===== src/rtl/word_xfer_ctrl.sv =====
// word_xfer_ctrl
//   Moves one 16-bit word between the 8-bit memory bus and a byte-writable
//   register pair (PC, SP, pointer). The transfer is two byte accesses, one at
//   base and one at base+1 (modulo 2^ADDR_W).
//   Loads steer mem_rdata into the pair through lo_we/hi_we. Stores drive the
//   selected byte of reg_q onto mem_wdata.
//
//   Build option: define WXC_BIG_ENDIAN_EN so that the first byte (base) is
//   the high byte. By default the word is little-endian, so base holds the
//   low byte.
//
// Ports
//   clk, reset          clock and asynchronous active-low reset
//   start, op_store     request pulse and direction (1 = store);
//                       sampled only when idle
//   base_addr           address of the first byte
//   reg_q               current register pair value (store source)
//   reg_din, lo_we,     byte and write enables to the register pair
//   hi_we
//   mem_addr, mem_rd,   byte bus request
//   mem_wr, mem_wdata
//   mem_rdata,          byte bus response
//   mem_ready
//   busy, done, err     status; done pulses for one cycle, and err
//                       qualifies it (1 = timeout abort)
//
// state | meaning
// IDLE  | waiting for start; done/err reported here
// BYTE0 | first byte access at base
// BYTE1 | second byte access at base+1
module word_xfer_ctrl #(
   parameter int ADDR_W      = 16,
   parameter int TIMEOUT_CYC = 15
) (
   input  logic              clk,
   input  logic              reset,
   input  logic              start,
   input  logic              op_store,
   input  logic [ADDR_W-1:0] base_addr,
   input  logic [15:0]       reg_q,
   output logic [7:0]        reg_din,
   output logic              lo_we,
   output logic              hi_we,
   output logic [ADDR_W-1:0] mem_addr,
   output logic              mem_rd,
   output logic              mem_wr,
   output logic [7:0]        mem_wdata,
   input  logic [7:0]        mem_rdata,
   input  logic              mem_ready,
   output logic              busy,
   output logic              done,
   output logic              err
);

   localparam logic [1:0] S_IDLE  = 2'd0;
   localparam logic [1:0] S_BYTE0 = 2'd1;
   localparam logic [1:0] S_BYTE1 = 2'd2;

`ifdef WXC_BIG_ENDIAN_EN
   localparam logic FIRST_IS_HI = 1'b1;
`else
   localparam logic FIRST_IS_HI = 1'b0;
`endif

   // The abort fires on the miss cycle that would bring the count up to
   // TIMEOUT_CYC, so the strobe is held for exactly TIMEOUT_CYC waits.
   localparam logic [7:0] WAIT_LAST = 8'(TIMEOUT_CYC - 1);

   logic [1:0]        state;
   logic              op_r;
   logic [ADDR_W-1:0] base_r;
   logic [7:0]        wait_cnt;
   logic              done_r;
   logic              err_r;

   logic              byte_cycle;
   logic              cur_hi;
   logic              timeout_hit;

   assign byte_cycle  = (state == S_BYTE0) || (state == S_BYTE1);
   assign cur_hi      = (state == S_BYTE1) ^ FIRST_IS_HI;
   assign timeout_hit = byte_cycle && !mem_ready && (wait_cnt == WAIT_LAST);

   always_ff @(posedge clk or negedge reset) begin
      if (!reset) begin
         state    <= S_IDLE;
         op_r     <= 1'b0;
         base_r   <= '0;
         wait_cnt <= 8'd0;
         done_r   <= 1'b0;
         err_r    <= 1'b0;
      end else begin
         done_r <= 1'b0;
         case (state)
            S_IDLE: begin
               if (start) begin
                  op_r     <= op_store;
                  base_r   <= base_addr;
                  wait_cnt <= 8'd0;
                  err_r    <= 1'b0;
                  state    <= S_BYTE0;
               end
            end
            S_BYTE0, S_BYTE1: begin
               if (mem_ready) begin
                  wait_cnt <= 8'd0;
                  if (state == S_BYTE0) begin
                     state <= S_BYTE1;
                  end else begin
                     state  <= S_IDLE;
                     done_r <= 1'b1;
                     err_r  <= 1'b0;
                  end
               end else if (timeout_hit) begin
                  // A byte already written to the pair stays written.
                  state  <= S_IDLE;
                  done_r <= 1'b1;
                  err_r  <= 1'b1;
               end else begin
                  wait_cnt <= wait_cnt + 8'd1;
               end
            end
            default: state <= S_IDLE;
         endcase
      end
   end

   // Bus outputs decode straight from state, so an asynchronous reset drops
   // every strobe and write enable immediately.
   always_comb begin
      mem_addr = '0;
      if (state == S_BYTE0) mem_addr = base_r;
      else if (state == S_BYTE1) mem_addr = base_r + ADDR_W'(1);
   end

   assign mem_rd    = byte_cycle && !op_r;
   assign mem_wr    = byte_cycle && op_r;
   assign mem_wdata = mem_wr ? (cur_hi ? reg_q[15:8] : reg_q[7:0]) : 8'h00;

   // Write enables follow mem_ready in the same cycle, so the pair captures
   // mem_rdata on the handshake edge.
   assign reg_din = mem_rdata;
   assign lo_we   = mem_rd && mem_ready && !cur_hi;
   assign hi_we   = mem_rd && mem_ready && cur_hi;

   assign busy = (state != S_IDLE);
   assign done = done_r;
   assign err  = err_r;

endmodule


===== config.mk =====
export PLATFORM = ihp-sg13g2
export DESIGN_NAME = word_xfer_ctrl
export DESIGN_NICKNAME = d
export VERILOG_FILES = /design/src/rtl/word_xfer_ctrl.sv
export SDC_FILE = /design/constraint.sdc
export NUM_CORES = 1
export LEC_CHECK = 0
export BUFFER_PORTS_ARGS = -buffer_cell sg13g2_buf_4
export CAP_MARGIN = 20
export CORE_MARGIN = 20
export CORE_UTILIZATION = 50
export DETAILED_ROUTE_END_ITERATION = 16
export PLACE_DENSITY = 0.81
export SLEW_MARGIN = 30
export SYNTH_ARGS = -nofsm -noshare
export SYNTH_HDL_FRONTEND = slang
export SYNTH_SLANG_ARGS = --single-unit
export TNS_END_PERCENT = 5

===== constraint.sdc =====
create_clock -name clk -period 1.1 [get_ports clk]
set_input_delay 0.055 -clock clk [delete_from_list [all_inputs] [get_ports clk]]
set_output_delay 0.055 -clock clk [all_outputs]
set_load 0.01 [all_outputs]

**Word-level counts from Yosys, hierarchy flattened**

Cells that the tools add are included.

- Register bits: 29
- Latch bits: 0
- Memory bits (writable): 0
- Bits in read-only memories: 0
- Input port bits: 45
- Output and inout bits: 39
- Word-level logic and storage cells: 56
- Memories kept: 0

- Add/sub/neg operators: 2
- $mul: 0
- Divide/modulo/power cells: 0
- $lt $le $gt $ge: 0
- Equality and inequality tests: 7
- Shifts and indexed selects: 0
- Mux-type cells: 22
- Bitwise gates (word level): 0
- Reductions and logical operators: 19

Operators with widths:

| kind | count |
|---|---|
| $mux 8 | 5 |
| $mux 16 | 2 |
| $add 16x1->16 const B | 1 |
| $pmux 8 s2 | 1 |
| $ne 3x3->1 const B | 3 |
| $add 8x1->8 const B | 1 |
| $eq 8x4->1 const B | 1 |
| $mux 1 | 8 |
| $mux 2 | 4 |
| $logic_and 1x1->1 | 7 |
| $pmux 2 s2 | 1 |
| $reduce_and 2->1 | 2 |
| $reduce_and 4->1 | 1 |
| $reduce_bool 2->1 | 2 |
| $logic_not 1->1 | 3 |
| $reduce_and 3->1 | 1 |
| $eq 2x1->1 const B | 1 |
| $eq 2x2->1 const B | 1 |
| $logic_not 2->1 | 1 |
| $ne 2x2->1 const B | 1 |
| $pmux 1 s2 | 1 |
| $reduce_or 2->1 | 1 |
| $logic_or 1x1->1 | 1 |

**Depth between registers and ports, before layout**

Gate-level depths: netlist of run 1.

- Depth in word-level cells: 7
- Depth in mapped cells: 6
- Mapped depth without buffers: 4

**Worst setup path before layout of run 1**

Ideal clock, no wire load.

- Path type: reg2out
- From: reg base_r[0]
- To: out mem_addr[13]
- Data arrival time: 904 ps
- Data required time: 1,045 ps
- Path slack: 141 ps
- Stages on the path, launching flop included: 5
- Path buffers: 0
- Cells stage by stage: dfrbpq_1 and2_2 nand4_1 nor3_2 mux2_1

- Cells in the longest elaborated chain, start to end: 3

Ends and longest elaborated chain:

| item | line | source |
|---|---|---|
| from (decl) | 71 | `logic [ADDR_W-1:0] base_r;` |
| from (signal assigned) | 98 | `base_r <= base_addr;` |
| $add 16x1->16 | 133 | `else if (state == S_BYTE1) mem_addr = base_r + ADDR_W'(1);` |
| $mux 16 | 133 |  |
| $mux 16 | 132 | `if (state == S_BYTE0) mem_addr = base_r;` |
| to (decl) | 44 | `output logic [ADDR_W-1:0] mem_addr,` |

No other way between the ends.

**Final worst setup path of run 1**

- From: reg base_r[4]
- To: out mem_addr[15]

The elaborated chain is that of the path after synthesis.

==> run_results.csv, run 1 <==
group,metric,value,unit
global_route,grt_max_degree,9,
critical_path,setup.worst_path.end_class,"primary output",
detailed_routing,dr_wl_metal4,106,um
global_route,grt_overflow,0,
synthesis,synthesis.area,3424,um2
die,dieWidth,122.8,um
detailed_routing,detail_route.drc_violations,0,
timing,worst_slack,-138.7,ps
power_and_ir_drop,vdd.ir_drop.worst,8.571,mV
finish,syn2layout_area_growth,39.96,%
critical_path,worst-r2r-cell-count,4,
detailed_routing,routed-via-count,1823,
clock_tree,clk_transition_reported_paths,40,ps
job,max_cap_violations,0,
detailed_routing,detailed_router_iteration_count_before_antenna_repair,4,
detailed_routing,metal3WireLength,3519,um
die,effective_utilization_at_floorplan,0.5224,
detailed_routing,post_drt_via_cell_ratio,5.751,
placement,port-buffer-count,67,
timing,post_route_fraction_of_the_period_consumed_by_the_critical_path,1.126,
timing,rsz0062_at_grt,"yes",
die,top_level_ports,84,
timing,fanout_violations,0,
synthesis,post_synth_cell_types,31,
timing,max_slew_margin,0.8490,
synthesis,netlist_instances,214,
timing,hold_viol,0,
finish,antenna_cells,0,
timing,setup_viol,11,
critical_path,worstSetupPathType,"reg -> out",
placement,place.detailed.hpwl,5997,um
timing,maxClockFrequency,807.3,MHz
clock_tree,clock_tree.htree_level_count,3,
detailed_routing,drt-initial-drc-count,73,
detailed_routing,route.final.wire_length,7472,um
timing,tightestPinTransition,378.7,ps
placement,place.gp.congestion,0.5876,
power_and_ir_drop,power.density,1198,nW/um2
status,violated_checks,"negative setup slack",
detailed_routing,ant_nets,0,
detailed_routing,drt-metal2-wl,3846,um
global_route,antenna_violations_before_repair,0,
min_path,hold_crit_depth,2,
clock_tree,insertion_delay,220,ps
critical_path,required,1040,ps
synthesis,syn_avg_cell_area,16.00,um2
synthesis,synthFlopType,"sg13g2_dfrbpq_1",
die,die_height,122.8,um
finish,layout_cell_share_with_drive_strength_beyond_1,0.3565,
synthesis,synth_seq_area_share,0.4150,
critical_path,worstSetupStartpointType,"flop",
global_route,groute.usage.overall,0.06947,
timing,slew_viol_final,0,
critical_path,arrival,1180,ps
global_route,first_pass_grt_wire_length,11860,um
global_route,vias_in_the_first_global_route,1877,
clock_tree,clockRootBuffer,"sg13g2_buf_4",
die,design.core.area,6554,um2
die,fp.dieArea,15070,um2
clock_tree,clock_tree.buffer_depth,2,
status,status,"complete, but fails checks",
placement,pre_cts_ws,45.99,ps
finish,final_nets,361,
synthesis,ffs_latches_synth,29,
clock_tree,numCtsBuffers,9,
clock_tree,clock_sink_count,29,
finish,final_util,0.7312,
clock_tree,tritoncts,"done",
synthesis,synth.yosys.warnings,1,
die,floorplan.tapcells,0,
detailed_routing,wire_per_inst,23.57,um
die,fp-row-count,21,
critical_path,timing.critical_path.fanout_max,6,
synthesis,mappedNetlistNets,259,
timing,fin_worst_skew,5.825,ps
min_path,min-delay-path-class,"in -> reg",
power_and_ir_drop,power.static_leakage,150.4,nW
timing,finalWorstPathRequiredPeriod,1239,ps
-- worst max-delay path: stages (launching register included) --
cell and delay, ps:
sg13g2_dfrbpq_1 200, sg13g2_nor2b_2 160, sg13g2_nand3_1 120, sg13g2_buf_2 130, sg13g2_nor3_2 80, sg13g2_mux2_1 180, sg13g2_buf_4 80
-- through the flow --
stage | cells | instance area (um2) | hold slack (ps) | TNS [ps] | power, W
floorplan | 214 | 3424 | 152.0 | 0 | 0.003846
global placement | 298 | 4442 | 110.0 | 0 | 0.004820
detailed placement | 298 | 4442 | 110.0 | 0 | 0.004876
CTS | 316 | 4712 | 17.47 | -668.4 | 0.005590
global route | 317 | 4792 | 0.9209 | -2603 | 0.006102
finish | 317 | 4792 | 22.27 | -1189 | 0.005741
-- layout by cell type, fill, tap and decap left out --
| cell | synthesis | layout |
|---|---|---|
| sg13g2_buf_4 | 2 | 78 |
| sg13g2_dfrbpq_1 | 29 | 25 |
| sg13g2_buf_1 | 11 | 23 |
| sg13g2_o21ai_1 | 18 | 18 |
| sg13g2_mux2_1 | 18 | 18 |
| sg13g2_nor2b_1 | 17 | 15 |
| sg13g2_a22oi_1 | 14 | 14 |
| sg13g2_inv_1 | 10 | 13 |
| sg13g2_buf_2 | 2 | 13 |
| sg13g2_nand2_1 | 12 | 11 |
| sg13g2_nand4_1 | 8 | 8 |
| sg13g2_nor2_1 | 9 | 8 |
| sg13g2_nand2b_1 | 6 | 6 |
| sg13g2_nand3_1 | 6 | 6 |
| sg13g2_a21o_1 | 6 | 6 |
| sg13g2_xnor2_1 | 5 | 5 |
| sg13g2_nor3_1 | 6 | 5 |
| sg13g2_or2_1 | 4 | 4 |
| sg13g2_or3_1 | 4 | 4 |
| sg13g2_xor2_1 | 4 | 4 |
| sg13g2_dfrbpq_2 | 0 | 4 |
| sg13g2_buf_8 | 4 | 4 |
| sg13g2_nor2b_2 | 1 | 3 |
| sg13g2_a21oi_2 | 0 | 3 |
| sg13g2_nor3_2 | 2 | 3 |
| sg13g2_a21oi_1 | 6 | 3 |
| sg13g2_and4_1 | 2 | 2 |
| sg13g2_and3_1 | 2 | 2 |
| sg13g2_or4_1 | 2 | 2 |
| sg13g2_nor2_2 | 1 | 2 |
| sg13g2_and2_2 | 1 | 1 |
| sg13g2_and2_1 | 1 | 1 |
| sg13g2_nand2_2 | 0 | 1 |
| sg13g2_mux2_2 | 1 | 1 |
| sg13g2_dlygate4sd3_1 | 0 | 1 |
-- cell type report --
| type | instances | area, um2 |
|---|---|---|
| Inverter | 10 | 54.43 |
| Sequential cell | 29 | 1428 |
| Multi-Input combinational cell | 156 | 1765 |
| Timing Repair Buffer | 110 | 1397 |
| Clock buffer | 9 | 130.6 |
| Fill cell | 299 | 1762 |
| Clock inverter | 3 | 16.33 |
-- what timing repair did --
action / in CTS / in global routing
endpoints found under the hold margin: 0 / 1
hold buffers: 0 / 1
endpoints found under the setup margin: 26 / 28
resized for setup: 22 / 12
pin swaps: 7 / 3
setup buffers: 6 / 0
-- path summary, 6_finish.rpt --
| path | from | end | slack (ps) |
|---|---|---|---|
| max in group asynchronous | reset | base_r[13] | 770 |
| min in group asynchronous | reset | base_r[2] | 50 |
| min | base_addr[14] | base_r[14] | 20 |
| max | base_r[4] | mem_addr[15] | -140 |
| max reg2reg | state[0] | wait_cnt[2] | 60 |
| min reg2reg | wait_cnt[6] | wait_cnt[7] | 320 |
-- Yosys cell counts, drive strengths merged, types with 5 or more instances --
cell type,number,area [um2]
dfrbpq,29,1421
buf,19,221.4
mux2,19,346.6
nor2b,18,166.9
o21ai,18,163.3
a22oi,14,151.9
nand2,12,87.09
inv,10,54.43
nor2,10,76.20
nand4,8,87.09
nor3,8,87.09
a21o,6,76.20
a21oi,6,54.43
nand2b,6,54.43
nand3,6,54.43
xnor2,5,72.58
-- power breakdown --
group,total [W],internal [W],switching (W)
clock,0.000556,0.000306,0.000250
combinational,0.00300,0.00169,0.00132
sequential,0.00218,0.00198,0.000202
-- logic make-up (layout without fill, tap and decap cells) --
logic type,count (synthesis),after routing,synth area share
xor gates and xnor gates,9,9,0.03816
buffers and inverters,29,132,0.08056
AOI/OAI and AO/OA,44,44,0.1302
DFF,29,29,0.4150
muxes,19,19,0.1012
and+or+nand+nor,84,84,0.2348
-- sequential cells by signal, summed over array words and instances, names as in the netlist --
signal and flops:
op_r 1, state 2, base_r 16, wait_cnt 8, done 1, err 1
-- per-layer routing --
metal	part of all wire	vias up	global-route usage
Metal1	-	974	-
Metal2	0.51	830	0.1697
Metal3	0.47	19	0.1149
Metal4	0.014	0	0
Metal5	0	-	0
Power figures use the tool's default switching activity.
==> run 2, diff against run 1 <==
- clock period: 1.1 -> 1.4 ns (I/O delays scaled with it)
==> run 2 against run 1 <==
The run now ends clean. Design area is 6.2% lower. Die area stayed put. Clock power shrank 21%. Sequential share of layout area up 1.9 points. Cell count fell by 7.3%. Hold slack improved by 18 ps. Sequential cell count unchanged. First-iteration DRC count down 2.7%. Sequential power decreased by 17%. Largest cell class unchanged.
==> run_results.csv, run 2 (same netlist as run 1, synthesis figures left out) <==
group,metric,value,unit
status,status,"finished clean",
min_path,hold_crit_depth,2,
placement,place.gp.congestion,0.5910,
placement,port-buffer-count,67,
detailed_routing,ant_nets,0,
timing,fin_setup_tns,0,ps
clock_tree,clock_sink_count,29,
timing,setup_viol,0,
timing,post_route_fraction_of_the_period_consumed_by_the_critical_path,0.9625,
global_route,vias_in_the_first_global_route,1690,
job,max_cap_violations,0,
detailed_routing,dr_wl_metal4,188,um
critical_path,timing.critical_path.fanout_max,6,
detailed_routing,drt-metal2-wl,3819,um
clock_tree,clock_tree.buffer_depth,2,
finish,syn2layout_area_growth,31.27,%
clock_tree,tritoncts,"done",
min_path,min-delay-path-class,"in -> reg",
detailed_routing,metal3WireLength,3367,um
critical_path,arrival,1280,ps
critical_path,worstSetupPathType,"reg -> out",
finish,antenna_cells,0,
clock_tree,clockRootBuffer,"sg13g2_buf_4",
critical_path,setup.worst_path.end_class,"primary output",
placement,place.detailed.hpwl,6045,um
finish,commonest_cells_after_routing_fill_and_taps_aside,"78 x sg13g2_buf_4, 26 x sg13g2_dfrbpq_1, 18 x sg13g2_o21ai_1, 18 x sg13g2_mux2_1",
finish,layout_cell_share_with_drive_strength_beyond_1,0.3061,
critical_path,crit_path_start,"base_r[5]",
timing,worst_slack,52.44,ps
global_route,antenna_violations_before_repair,0,
die,die_height,122.8,um
timing,hold_viol,0,
min_path,timing.hold.worst_endpoint,"op_r",
critical_path,worstSetupStartpointType,"flop",
clock_tree,clk_transition_reported_paths,40,ps
finish,top_regs,"base_r x16, wait_cnt x8, state x2",
die,fp-row-count,21,
detailed_routing,route.final.wire_length,7375,um
timing,rsz0062_at_grt,"yes",
finish,flip_flop_and_latch_area,1426,um2
die,fp.dieArea,15070,um2
detailed_routing,wire_per_inst,25.09,um
clock_tree,insertion_delay,220,ps
finish,multiInputGateArea,1731,um2
global_route,groute.usage.overall,0.06828,
timing,tightestPinTransition,414.3,ps
timing,fanout_violations,0,
finish,flip_flop_count_of_the_largest_register_after_layout,16,
die,design.core.area,6554,um2
finish,top_register,"base_r",
die,effective_utilization_at_floorplan,0.5224,
timing,finalWorstPathRequiredPeriod,1348,ps
global_route,grt_max_degree,9,
clock_tree,clock_tree.htree_level_count,3,
critical_path,r2r_slack,300,ps
timing,max_slew_margin,0.8348,
timing,maxClockFrequency,742.1,MHz
global_route,grt_overflow,0,
die,top_level_ports,84,
finish,layout.cells.most_common,"sg13g2_buf_4",
global_route,first_pass_grt_wire_length,11430,um
finish,final_nets,338,
timing,slew_viol_final,0,
detailed_routing,drt-initial-drc-count,71,
detailed_routing,post_drt_via_cell_ratio,5.830,
timing,fin_worst_skew,4.841,ps
detailed_routing,routed-via-count,1714,
finish,filler_cell_count,326,
die,dieWidth,122.8,um
min_path,min_from,"op_store",
detailed_routing,detail_route.drc_violations,0,
timing,worst_hold_slack,40.00,ps
clock_tree,cts-hold-fix-buffers,0,
critical_path,rr_endpoint,"wait_cnt[2]",
detailed_routing,detailed_router_iteration_count_before_antenna_repair,4,
placement,pre_cts_ws,231.0,ps
critical_path,r2r-start,"state[0]",
detailed_routing,top_signal_layer_used,"Metal4",
power_and_ir_drop,power.density,933.6,nW/um2
clock_tree,numCtsBuffers,9,
power_and_ir_drop,power.static_leakage,163.0,nW
critical_path,required,1330,ps
power_and_ir_drop,vdd.ir_drop.worst,7.789,mV
die,floorplan.tapcells,0,
power_and_ir_drop,power.total,0.004196,W
critical_path,worst-r2r-cell-count,4,
[run 2: changes by cell type in the layout (fill, tap and decap cells not counted), moves of 3 or more]
cell | previous run | this run
sg13g2_a21oi_2 | 3 | 0
sg13g2_buf_8 | 4 | 0
sg13g2_buf_2 | 13 | 2
sg13g2_a21oi_1 | 3 | 6
sg13g2_buf_1 | 23 | 16
[run 2: per-stage QoR]
stage / cells / utilization / instance area [um2]
6_report: 294 / 0.6858 / 4494
5_1_grt: 294 / 0.6858 / 4494
4_1_cts: 293 / 0.6819 / 4469
3_5_place_dp: 280 / 0.6573 / 4307
3_3_place_gp: 280 / 0.6573 / 4307
2_1_floorplan: 214 / - / 3424
[run 2: how the worst max path moves through the flow]
stage	depth (start not counted)	end	slack (ps)
after floorplan	4	mem_addr[13]	430
after global placement	5	mem_addr[11]	260
after detailed placement	5	mem_addr[11]	230
after CTS	5	mem_addr[13]	10
after global routing	5	mem_addr[14]	-40
final	5	mem_addr[14]	50
[run 2: critical path, cell delays in order, from the launching register on]
cell             delay [ps]
sg13g2_dfrbpq_1         230
sg13g2_and3_1           170
sg13g2_nand3_1          230
sg13g2_or3_1            190
sg13g2_a21oi_1          110
sg13g2_buf_4            130
[run 2: per-layer routing]
metal   vias up  track usage
Metal4        0            0
Metal3       32       0.1054
Metal1      928            -
Metal2      754       0.1768
Metal5        -            0
[run 2: timing repair]
item,in CTS,in global routing
endpoints found under the setup margin,2,18
hold endpoints to repair,0,0
setup buffers,1,1
gates resized for setup,0,5
pin swaps,1,1
[run 2: final cells by class]
cell class              count  share of cell area
inverters                  10             0.01211
clock buffers               9             0.02907
multi-input cells         156              0.3851
flip-flops and latches     29              0.3173
clock inverters             3            0.003633
repair buffers             87              0.2527
[run 2: report_power, final]
part | internal, W | switching (W) | total [W]
clock | 0.000241 | 0.000198 | 0.000439
sequential | 0.00156 | 0.000257 | 0.00181
combinational | 0.00108 | 0.000866 | 0.00194
==> run 3, diff against run 2 <==
- CELL_PAD_IN_SITES_DETAIL_PLACEMENT: default -> 0
- CELL_PAD_IN_SITES_GLOBAL_PLACEMENT: default -> 1
- CORE_UTILIZATION: 50 -> 38
==> run 3 against run 2 <==
Combinational power about the same. Register-to-register slack about the same. Sequential cell count unchanged. Cell count up 1.4%. Sequential power about the same. Design area up 0.81%.
==> run_results.csv, run 3 (same netlist as run 1, synthesis figures left out) <==
group,metric,value,unit
status,status,"finished clean",
finish,top_regs,"base_r x16, wait_cnt x8, state x2",
critical_path,setup.worst_path.end_class,"primary output",
die,top_level_ports,84,
finish,filler_cell_count,501,
power_and_ir_drop,power.density,928.9,nW/um2
timing,hold_viol,0,
detailed_routing,post_drt_via_cell_ratio,5.916,
finish,cell_count_final_fillers_out,298,
timing,fin_setup_tns,0,ps
clock_tree,clock_tree.buffer_depth,2,
detailed_routing,ant_nets,0,
clock_tree,tritoncts,"done",
timing,fin_worst_skew,3.690,ps
clock_tree,clock_tree.htree_level_count,3,
timing,rsz0062_at_grt,"yes",
detailed_routing,route.final.wire_length,7607,um
finish,layout_cell_share_with_drive_strength_beyond_1,0.3054,
placement,place.gp.congestion,0.5035,
timing,finalWorstPathRequiredPeriod,1293,ps
global_route,grt_util_metal2,0.1428,
placement,detailed_place.area,4322,um2
die,floorplan.tapcells,0,
finish,top_register,"base_r",
finish,final_design_area_no_fill,4531,um2
critical_path,worstSetupPathType,"reg -> out",
power_and_ir_drop,internal-power,0.002891,W
clock_tree,clk_transition_reported_paths,40,ps
power_and_ir_drop,power.static_leakage,282.2,nW
critical_path,timing.critical_path.fanout_max,7,
power_and_ir_drop,vdd.ir_drop.worst,4.971,mV
power_and_ir_drop,combinational_power_share,0.464,
die,fp.dieArea,18200,um2
global_route,grt_max_degree,9,
critical_path,crit_path_start,"base_r[1]",
timing,slew_viol_final,0,
timing,post_route_fraction_of_the_period_consumed_by_the_critical_path,0.9236,
critical_path,arrival,1220,ps
job,max_cap_violations,0,
clock_tree,cts-hold-fix-buffers,0,
critical_path,worstSetupStartpointType,"flop",
power_and_ir_drop,power.switching,0.001317,W
timing,tightestPinTransition,257.4,ps
placement,placed_cells,282,
detailed_routing,routed-via-count,1763,
detailed_routing,wire_per_inst,25.53,um
critical_path,r2r-start,"state[0]",
timing,worst_hold_slack,40.07,ps
global_route,grt_overflow,0,
die,effective_utilization_at_floorplan,0.3991,
finish,layout.cells.most_common,"sg13g2_buf_4",
die,dieWidth,134.9,um
global_route,grt_util_metal3,0.1034,
global_route,groute.usage.overall,0.06042,
die,design.core.area,8578,um2
finish,commonest_cells_after_routing_fill_and_taps_aside,"79 x sg13g2_buf_4, 27 x sg13g2_dfrbpq_1, 18 x sg13g2_o21ai_1, 18 x sg13g2_mux2_1, 18 x sg13g2_buf_1",
power_and_ir_drop,switching_share,0.3130,
global_route,vias_in_the_first_global_route,1858,
global_route,first_pass_grt_wire_length,12070,um
power_and_ir_drop,sequentialPowerShare,0.431,
detailed_routing,detail_route.drc_violations,0,
timing,max_slew_margin,0.8973,
finish,final_nets,342,
die,fp-row-count,24,
finish,flip_flop_count_of_the_largest_register_after_layout,16,
die,die_height,134.9,um
power_and_ir_drop,clock_power_share,0.104,
min_path,min-delay-path-class,"in -> reg",
clock_tree,clockRootBuffer,"sg13g2_buf_4",
global_route,grtUsagemetal4,0,
global_route,antenna_violations_before_repair,0,
finish,syn2layout_area_growth,32.33,%
clock_tree,clock_sink_count,29,
critical_path,required,1330,ps
placement,place.detailed.hpwl,6187,um
clock_tree,insertion_delay,220,ps
placement,port-buffer-count,67,
global_route,grt_max_usage_layer,"Metal2",
clock_tree,numCtsBuffers,9,
timing,fanout_violations,0,
finish,antenna_cells,0,
detailed_routing,drt-initial-drc-count,48,
detailed_routing,detailed_router_iteration_count_before_antenna_repair,4,
min_path,min_from,"base_addr[14]",
timing,maxClockFrequency,773.4,MHz
timing,setup_viol,0,
[run 3: worst paths after layout]
kind | slack (ps) | depth (start not counted) | end
min | 40 | 2 | base_r[14]
max | 110 | 6 | mem_addr[13]
max reg2reg | 290 | 4 | base_r[3]
min in group asynchronous | 60 | 1 | wait_cnt[0]
max in group asynchronous | 1060 | 2 | wait_cnt[7]
min reg2reg | 310 | 2 | err
[run 3: power groups by stage]
stage	Sequential (W)	Combinational (W)	Clock, W
final	0.00181	0.00195	0.000440
after global routing	0.00185	0.00216	0.000490
after floorplan	0.00173	0.00129	0
after global placement	0.00181	0.00194	0
after CTS	0.00181	0.00197	0.000454
after detailed placement	0.00182	0.00196	0
[run 3: metal layers]
layer | up-vias | share of wire | wire length (um)
Metal3 | 34 | 0.49 | 3705
Metal4 | 2 | 0.022 | 166
Metal5 | - | 0.00026 | 2
Metal2 | 791 | 0.49 | 3733
Metal1 | 936 | - | -
[run 3: final cells by class]
class / instances / area [um2] / area share
clock buffers: 9 / 130.6 / 0.02883
clock inverters: 3 / 16.33 / 0.003604
inverters: 10 / 54.43 / 0.01201
multi-input cells: 156 / 1731 / 0.3821
flip-flops and latches: 29 / 1424 / 0.3144
repair buffers: 91 / 1174 / 0.2591
[run 3: critical path, cell delays in order, from the launching register on]
cell	delay, ps
sg13g2_dfrbpq_1	250
sg13g2_and2_2	160
sg13g2_nand4_1	120
sg13g2_buf_4	110
sg13g2_nor3_2	100
sg13g2_mux2_1	180
sg13g2_buf_4	80
[run 3: repair_timing]
action	CTS	global route
setup buffers	2	2
setup endpoints to repair	5	17
pin swaps	2	1
resized for setup	1	4
[run 3: metrics by stage]
step / setup WS, ps / utilization / total power [W]
floorplan: 425.6 / - / 0.003022
global placement: 185.3 / 0.5038 / 0.003753
detailed placement: 188.4 / 0.5038 / 0.003777
CTS: -4.942 / 0.5237 / 0.004236
global route: -26.16 / 0.5281 / 0.004494
finish: 107.0 / 0.5281 / 0.004208
